File: src/rtl/mdu_pkg.sv
// Shared types and opcode helpers for the multiply/divide sequencing control unit.
package mdu_pkg;

   typedef enum logic [2:0] {
      OP_MUL    = 3'b000,
      OP_MULH   = 3'b001,
      OP_MULHSU = 3'b010,
      OP_MULHU  = 3'b011,
      OP_DIV    = 3'b100,
      OP_DIVU   = 3'b101,
      OP_REM    = 3'b110,
      OP_REMU   = 3'b111
   } op_e;

   typedef enum logic [2:0] {
      S_IDLE,
      S_LOAD,
      S_ABS,
      S_MUL_ITER,
      S_DIV_ITER,
      S_DIV_FIX,
      S_SIGN_FIX,
      S_DONE
   } state_e;

   localparam logic [1:0] RES_LO   = 2'd0;
   localparam logic [1:0] RES_HI   = 2'd1;
   localparam logic [1:0] RES_QUOT = 2'd2;
   localparam logic [1:0] RES_REM  = 2'd3;

   function automatic logic is_div(input op_e op);
      return op[2];
   endfunction

   function automatic logic is_signed_div(input op_e op);
      return (op == OP_DIV) || (op == OP_REM);
   endfunction

   function automatic logic is_rem(input op_e op);
      return (op == OP_REM) || (op == OP_REMU);
   endfunction

   function automatic logic [1:0] res_sel(input op_e op);
      if (is_div(op)) return is_rem(op) ? RES_REM : RES_QUOT;
      return (op == OP_MUL) ? RES_LO : RES_HI;
   endfunction

endpackage

File: src/rtl/mdu_iter_counter.sv
// Iteration counter: synchronous clear, count enable, saturates at a runtime terminal limit.
module mdu_iter_counter #(
   parameter int W = 6
) (
   input  logic         clk,
   input  logic         rst,
   input  logic         clear,
   input  logic         en,
   input  logic [W-1:0] limit,
   output logic         tc
);

   logic [W-1:0] cnt;

   assign tc = (cnt == limit);

   always_ff @(posedge clk) begin
      if (rst || clear) begin
         cnt <= '0;
      end else if (en && !tc) begin
         cnt <= cnt + W'(1);
      end
   end

endmodule

File: src/rtl/mult_div_unit_cu.sv
// Sequencer for the Booth multiply / restoring divide datapath with start/busy/done handshake.
module mult_div_unit_cu
   import mdu_pkg::*;
#(
   parameter int parallelism = 32
) (
   input  logic       clk,
   input  logic       rst,
   input  logic       start,
   input  logic [2:0] opCode,
   input  logic [1:0] boothPair,
   input  logic       remNeg,
   input  logic       divZero,
   input  logic       lSign,
   input  logic       rSign,
   output logic       busy,
   output logic       done,
   output logic       opLoad,
   output logic       absEn,
   output logic       accAdd,
   output logic       accSub,
   output logic       shiftEn,
   output logic       quotBit,
   output logic       restoreEn,
   output logic       negQuot,
   output logic       negRem,
   output logic [1:0] resSel,
   output logic       zeroSel
);

   localparam int CW = $clog2(parallelism + 2);
   localparam logic [CW-1:0] LIM_MUL = CW'(parallelism);
   localparam logic [CW-1:0] LIM_DIV = CW'(parallelism - 1);

   state_e state;
   state_e nxt;
   op_e    op_q;
   logic   tc;

   mdu_iter_counter #(.W(CW)) u_cnt (
      .clk   (clk),
      .rst   (rst),
      .clear (state == S_LOAD),
      .en    ((state == S_MUL_ITER) || (state == S_DIV_ITER)),
      .limit (is_div(op_q) ? LIM_DIV : LIM_MUL),
      .tc    (tc)
   );

   always_comb begin
      nxt = state;
      case (state)
         S_IDLE:     if (start) nxt = S_LOAD;
         S_LOAD: begin
            if (!is_div(op_q))  nxt = S_MUL_ITER;
            else if (divZero)   nxt = S_DONE;
            else                nxt = S_ABS;
         end
         S_ABS:      nxt = S_DIV_ITER;
         S_MUL_ITER: if (tc) nxt = S_DONE;
         S_DIV_ITER: if (tc) nxt = S_DIV_FIX;
         S_DIV_FIX:  nxt = S_SIGN_FIX;
         S_SIGN_FIX: nxt = S_DONE;
         S_DONE:     nxt = S_IDLE;
         default:    nxt = S_IDLE;
      endcase
   end

   // State-only outputs are registered from the next state so they line up with it.
   always_ff @(posedge clk) begin
      if (rst) begin
         state   <= S_IDLE;
         op_q    <= OP_MUL;
         busy    <= 1'b0;
         done    <= 1'b0;
         opLoad  <= 1'b0;
         absEn   <= 1'b0;
         shiftEn <= 1'b0;
         negQuot <= 1'b0;
         negRem  <= 1'b0;
         resSel  <= RES_LO;
         zeroSel <= 1'b0;
      end else begin
         state <= nxt;
         if (state == S_IDLE && start) op_q <= op_e'(opCode);
         busy    <= (nxt != S_IDLE);
         done    <= (nxt == S_DONE);
         opLoad  <= (nxt == S_LOAD);
         absEn   <= (nxt == S_ABS) && is_signed_div(op_q);
         shiftEn <= (nxt == S_MUL_ITER) || (nxt == S_DIV_ITER);
         negQuot <= (nxt == S_SIGN_FIX) && (op_q == OP_DIV) && (lSign ^ rSign);
         negRem  <= (nxt == S_SIGN_FIX) && (op_q == OP_REM) && lSign;
         resSel  <= (nxt == S_DONE) ? res_sel(op_q) : RES_LO;
         zeroSel <= (state == S_LOAD) && (nxt == S_DONE);
      end
   end

   // Only these strobes follow the datapath status combinationally.
   assign accAdd    = (state == S_MUL_ITER) && (boothPair == 2'b01);
   assign accSub    = ((state == S_MUL_ITER) && (boothPair == 2'b10)) || (state == S_DIV_ITER);
   assign quotBit   = (state == S_DIV_ITER) && !remNeg;
   assign restoreEn = ((state == S_DIV_ITER) || (state == S_DIV_FIX)) && remNeg;

endmodule

File: config.mk
export PLATFORM = asap7
export DESIGN_NAME = mult_div_unit_cu
export DESIGN_NICKNAME = d
export VERILOG_FILES = /design/src/rtl/mdu_pkg.sv /design/src/rtl/mdu_iter_counter.sv /design/src/rtl/mult_div_unit_cu.sv
export SDC_FILE = /design/constraint.sdc
export NUM_CORES = 1
export LEC_CHECK = 0
export BUFFER_PORTS_ARGS = -buffer_cell BUFx2_ASAP7_75t_R
export CAP_MARGIN = 10
export CORE_ASPECT_RATIO = 1.2
export CORE_MARGIN = 1.5
export CORE_UTILIZATION = 49
export CORNER = TC
export DETAILED_ROUTE_END_ITERATION = 10
export HOLD_SLACK_MARGIN = 12.0
export MAX_ROUTING_LAYER = M5
export PLACE_DENSITY = 0.84
export SYNTH_ARGS = -nofsm -noshare
export SYNTH_HDL_FRONTEND = slang
export SYNTH_SLANG_ARGS = --single-unit
File: constraint.sdc
# times in ps, capacitances in fF
create_clock -name clk -period 270 [get_ports clk]
set_clock_uncertainty 15 [all_clocks]
set_input_delay 27 -clock clk [delete_from_list [all_inputs] [get_ports clk]]
set_output_delay 27 -clock clk [all_outputs]
set_load 2 [all_outputs]
==> flow_metrics.tcl, run 1 <==
set metrics [dict create \
    tns_ps 0 \
    rsz0062_at_grt "true" \
    p_int_uw 178 \
    antenna_cells 0 \
    hpwl_um 277 \
    die_h_um 9.49 \
    fill_cells 166 \
    finalSetupViolations 0 \
    crit_required_ps 306 \
    cp-start-kind "flip-flop" \
    cts_max_level 1 \
    dp.cells 213 \
    maxCapViolations 0 \
    synth_cell_types 30 \
    ant_nets 0 \
    routabilityCongestion 0.561 \
    initial_core_util 0.518 \
    multi_input_comb_area_sq_um 9.46 \
    yosys.area_share.simple 0.321 \
    drt-pass1-iter-count 2 \
    critPathMaxStageDelay_ps 69 \
    synth_compound_area_frac 0.194 \
    final_common_cell "BUFx2" \
    grt_pass1_vias 1275 \
    vias 1402 \
    wirelength_m2_um 130 \
    drt_iter0_drc 49 \
    cts_tree "built" \
    end_kind "flip-flop" \
    final.period_utilization 0.991 \
    hold_viol 0 \
    worstMarginPinSlew_ps 75.3 \
    synth_area_sq_um 17.2 \
    critPathBufInv 2 \
    stdcell_count 236 \
    fin_crit_ps 267 \
    crit_path_max_fanout 6 \
    syn_inst 135 \
    switchingPower_uw 85.5 \
    rows 23 \
    drive_gt1_frac 0.500 \
    clock_path_buffers 2 \
    yosysWarnings 1 \
    slew_headroom 0.765 \
    slew_viol_final 0 \
    ios 26 \
    switching_share 0.325 \
    worstPathCellList "INVx2 > BUFx6f > OR3x1 > AO221x2 > OR3x1 > OA211x2" \
    final_core_util 0.697 \
    grt_pass1_wl_um 577 \
    drc 0 \
    cts_sinks 22 \
    pre_cts_ws_ps 11.6 \
    vdd_drop_max_mv 6.16 \
    synth_xor_xnor_area_share 0.0280 \
    grt_max_degree 13 \
    pwr-share-clk 0.180 \
    wl_m4_um 31 \
    cts_made_buffers 3 \
    fmax_ghz 3.74 \
    synth_fa_ha_area_frac 0 \
    finalWorstSetupSlack_ps 2.52 \
    worstSetupPathType "reg2reg" \
    grtUsageTotal 0.0743 \
    p_leak_nw 22.0 \
    routed-wl-m3_um 187 \
    die_x_um 8.41 \
    synth_comb_area_leader "simple AND/OR/NAND/NOR gates" \
    synth_seq_area_share 0.373 \
    cp_common_cell "OR3x1" \
    avgSynthCellArea_sq_um 0.127 \
    p_total_uw 263 \
    seq_power_share 0.441 \
    outcome "finished, final reports clean" \
    regArea_sq_um 6.43 \
    core_region_area_sq_um 33.2 \
    syn_nets 147 \
    crit_family "compound AO/OA/AOI/OAI gates" \
    wl_per_cell_um 1.56 \
    clock_latency_ps 49 \
    via_per_inst 5.94 \
    mostFrequentLayoutCells "40 x BUFx2, 21 x DFFHQNx1, 20 x INVx1" \
    cts.reportedPaths.clkPinSlew_ps 37 \
    port-buffer-count 25 \
    async_flop_share 0 \
    arrival_ps 303 \
    synth_flop_cell "DFFHQNx1" \
    slowest_stage "DFFHQNx1" \
    cts_root_buf "BUFx2" \
    routed_wl_um 368 \
    power_density_nw_per_um2 11400 \
    grt_remaining_overflow 0 \
    combPwrFrac 0.379 \
    area_delta_synth_final_pct 34.6 \
    fin_nets 203 \
    dieArea_sq_um 79.8 \
    min_path_type "in2reg" \
    synth-seq-cells 22 \
]
## through the flow
step | instance area (sq um) | hold slack [ps]
2_1_floorplan | 17.2 | 14.6
3_3_place_gp | 21.1 | 34.2
3_5_place_dp | 21.1 | 35.0
4_1_cts | 22.7 | 12.2
5_1_grt | 23.2 | 12.3
6_report | 23.2 | 13.1
## worst register-to-register path: cells and delay by family (launching register included)
family / cells / stage delay (ps)
DFF: 1 / 69
buffers and inverters: 2 / 37
AOI/OAI and AO/OA: 2 / 80
and+or+nand+nor: 2 / 70
## synthesized netlist by cell type (2+ instances only)
cell type / instances / area (sq um)
DFFHQNx1: 22 / 6.42
INVx1: 22 / 0.962
AND3x1: 15 / 1.31
AND2x2: 13 / 1.14
AND4x1: 7 / 0.714
NOR2x1: 7 / 0.612
AO21x1: 4 / 0.350
AO31x2: 4 / 0.933
BUFx3: 4 / 0.350
NAND2x1: 4 / 0.350
OR3x1: 4 / 0.350
OA211x2: 3 / 0.350
OR4x1: 3 / 0.306
OR5x1: 3 / 0.350
AO32x1: 2 / 0.233
OA31x2: 2 / 0.437
OAI21x1: 2 / 0.233
XOR2x2: 2 / 0.321
## path summary, 6_finish.rpt
path | from | to | slack, ps | cells past startpoint
min reg2reg | op_q[1] | negQuot | 50 | 1
max reg2reg | state[2] | u_cnt.cnt[3] | 3 | 6
min | rst | u_cnt.cnt[5] | 13 | 4
max | state[2] | u_cnt.cnt[3] | 3 | 6
## state kept, by name, summed over array words and instances, names as in the netlist
name / count
absEn: 1
negRem: 1
op_q: 3
busy: 1
resSel: 2
zeroSel: 1
negQuot: 1
opLoad: 1
u_cnt.cnt: 6
done: 1
state: 3
shiftEn: 1
## final cells by class
| class | instances | area share |
|---|---|---|
| Sequential cell | 22 | 0.278 |
| Inverter | 23 | 0.0453 |
| Clock buffer | 4 | 0.0145 |
| Timing Repair Buffer | 56 | 0.196 |
| Multi-Input combinational cell | 85 | 0.409 |
| Tap cell | 46 | 0.0579 |
## power groups by stage
stage,clock network [mW],logic [mW],registers [mW]
2_1_floorplan,0,0.0660,0.119
3_3_place_gp,0,0.0837,0.121
3_5_place_dp,0,0.0853,0.121
4_1_cts,0.0478,0.0932,0.116
5_1_grt,0.0509,0.103,0.116
6_report,0.0475,0.0997,0.116
## cells by family (layout without fill, tap and decap cells)
| group | after synthesis | after routing |
|---|---|---|
| simple gates | 59 | 59 |
| xor+xnor | 3 | 3 |
| compound gates | 23 | 23 |
| buf+inv | 28 | 83 |
| flops | 22 | 22 |
## what timing repair did
item                                    CTS  global route
setup buffers                             3             3
pin swaps                                 0             2
resized for setup                         2             8
endpoints found under the setup margin    2            11
hold buffers                             14             0
hold endpoints to repair                 13             0
## layer usage
layer | GRT usage | vias to the layer above | share of wire
M1 | - | 575 | -
M2 | 0.117 | 722 | 0.35
M3 | 0.116 | 87 | 0.51
M4 | 0.0168 | 18 | 0.084
M7 | - | - | 0
M5 | 0.0276 | 0 | 0.049
M6 | - | 0 | 0
Power figures use the tool's default switching activity.
==> inputs of run 2 (changes only) <==
- ABC_AREA: default -> 1
- CORE_UTILIZATION: 49 -> 50
- CTS_CLUSTER_SIZE: default -> 8
- PLACE_DENSITY: 0.84 -> 0.85
==> flow_metrics.tcl, run 2 <==
set metrics [dict create \
    outcome "finished, violations left" \
    violations "setup timing" \
    grtUsageTotal 0.0791 \
    top_register "u_cnt.cnt" \
    grt_remaining_overflow 0 \
    grt_pass1_vias 1384 \
    ant_nets 0 \
    rsz0062_at_grt "true" \
    crit_path_max_fanout 4 \
    drt-pass1-iter-count 2 \
    wl_per_cell_um 1.62 \
    clock_path_buffers 2 \
    p_leak_nw 23.9 \
    fmax_ghz 3.63 \
    worstSetupPathType "reg2out" \
    timing.rr.end "u_cnt.cnt[1]" \
    drt_iter0_drc 35 \
    dieArea_sq_um 82.6 \
    area_delta_synth_final_pct 38.0 \
    startpoint "state[1]" \
    fin_nets 223 \
    synth_seq_area_share 0.347 \
    routabilityCongestion 0.555 \
    critPathMaxStageDelay_ps 61 \
    via_per_inst 5.59 \
    drive_gt1_frac 0.538 \
    synthTopCellsByArea "DFFHQNx1 35%, NAND2x2 9.5%, OAI21x1 6.3%" \
    largestRegisters "u_cnt.cnt x6, op_q x3, state x3" \
    min_path_type "in2reg" \
    drc 0 \
    cts_tree "built" \
    grt_pass1_wl_um 615 \
    end_kind "primary output" \
    path_depth 5 \
    rows 24 \
    slew_viol_final 0 \
    cts_sinks 22 \
    vdd_drop_max_mv 6.72 \
    crit_end "accAdd" \
    worstPathCellList "BUFx3 > OR3x1 > INVx2 > AND3x1 > BUFx3" \
    synth_top_area_frac 0.347 \
    cp_common_cell "BUFx3" \
    synth_flop_cell "DFFHQNx1" \
    hold_viol 0 \
    yosysWarnings 1 \
    cts_root_buf "BUFx2" \
    crit_required_ps 228 \
    r2r_cells 8 \
    crit_family "simple AND/OR/NAND/NOR gates" \
    finalSetupViolations 2 \
    antenna_cells 0 \
    cp-start-kind "flip-flop" \
    avgSynthCellArea_sq_um 0.131 \
    hold_slack_ps 11.0 \
    slowest_stage "DFFHQNx1" \
    async_flop_share 0 \
    yosysMostFrequentCell "INVx1" \
    grt_max_degree 14 \
    hpwl_um 278 \
    cts.reportedPaths.clkPinSlew_ps 41 \
    slew_headroom 0.823 \
    vias 1443 \
    initial_core_util 0.518 \
    die_h_um 9.66 \
    final_common_cell "BUFx2" \
    routed_wl_um 417 \
    core_region_area_sq_um 35.7 \
    synth_common_cells "23 x INVx1, 22 x DFFHQNx1, 13 x NAND2x1" \
    die_x_um 8.55 \
    synth-seq-cells 22 \
    rrSetupSlack_ps 2 \
    clock_latency_ps 50 \
    reg2reg_from "op_q[2]" \
    mostFrequentLayoutCells "44 x BUFx2, 25 x BUFx3, 22 x INVx1" \
    arrival_ps 233 \
    syn_inst 141 \
    syn_nets 153 \
    ios 26 \
    cts_made_buffers 3 \
    synth_cell_types 26 \
    largest_reg_flops 6 \
    synth_largest_area_cell "DFFHQNx1" \
    final.period_utilization 1.02 \
    power_density_nw_per_um2 16800 \
    finalWorstSetupSlack_ps -5.25 \
    cts_max_level 1 \
    synth_area_sq_um 18.5 \
    fill_cells 159 \
    fin_crit_ps 275 \
    critPathBufInv 3 \
    worstMarginPinSlew_ps 56.7 \
    port-buffer-count 25 \
    maxCapViolations 0 \
    final_core_util 0.714 \
]
-- run 2: cell count changes after synthesis, sizes merged, moves of 5 or more --
cell,previous run,this run
AND2,13,4
AND4,7,2
AND3,15,4
AOI21,1,9
NOR2,7,13
INV,23,28
AO21,5,0
OAI21,2,10
NAND2,5,25
-- run 2: worst reg2reg max path, delay by kind of cell, from the launching register on --
kind | cells | stage delay (ps)
buffers and inverters | 1 | 25
AO/OA/AOI/OAI | 2 | 31
flip-flops | 1 | 86
AND/OR/NAND/NOR | 5 | 96
-- run 2: cell type report --
cell class / count / area, sq um / area share
Timing Repair Buffer: 67 / 5.32 / 0.209
Clock inverter: 1 / 0.0729 / 0.00286
Multi-Input combinational cell: 89 / 10.7 / 0.419
Clock buffer: 3 / 0.219 / 0.00858
Tap cell: 48 / 1.40 / 0.0549
Inverter: 28 / 1.34 / 0.0526
Sequential cell: 22 / 6.44 / 0.253
-- run 2: worst min-delay path by stage --
stage	startpoint	end	cells after the start
2_1_floorplan	rst	opLoad	1
5_1_grt	rst	state[1]	4
3_5_place_dp	rst	opLoad	2
3_3_place_gp	rst	opLoad	2
4_1_cts	rst	zeroSel	4
6_report	rst	zeroSel	4
-- run 2: cells by family (layout without fill, tap and decap cells) --
| family | Yosys count | count (layout) | synth area share |
|---|---|---|---|
| simple gates | 57 | 58 | 0.354 |
| buf+inv | 31 | 99 | 0.0916 |
| compound gates | 27 | 27 | 0.171 |
| flops | 22 | 22 | 0.347 |
| xor+xnor | 4 | 4 | 0.0355 |
-- run 2: per-layer routing --
metal,routed length (um),vias to the layer above,track usage
M7,0,-,-
M1,-,583,-
M5,18,0,0.0272
M6,0,0,-
M4,23,18,0.0134
M3,237,75,0.140
M2,138,767,0.111
-- run 2: stage by stage --
| stage | cell area [sq um] | power, mW | instances | TNS [ps] | worst slack, ps |
|---|---|---|---|---|---|
| 2_1_floorplan | 18.5 | 0.297 | 141 | 0 | 2.81 |
| 3_3_place_gp | 22.4 | 0.331 | 223 | 0 | 11.2 |
| 3_5_place_dp | 22.4 | 0.335 | 223 | 0 | 9.06 |
| 4_1_cts | 24.6 | 0.394 | 251 | -2.28 | -1.45 |
| 5_1_grt | 25.5 | 0.438 | 258 | -30.4 | -13.1 |
| 6_report | 25.5 | 0.427 | 258 | -9.92 | -5.25 |
-- run 2: where the power goes --
part / switching, mW / leakage (nW) / internal, mW
sequential: 0.0136 / 4.98 / 0.125
combinational: 0.136 / 18.6 / 0.107
clock: 0.0318 / 0.281 / 0.0131
total: 0.182 / 23.9 / 0.245
-- run 2: timing repair --
item	CTS	global route
hold endpoints to repair	11	0
endpoints found under the setup margin	2	13
hold buffers	18	0
cloned	0	1
resized for setup	4	7
setup buffers	6	7
pin swaps	1	5
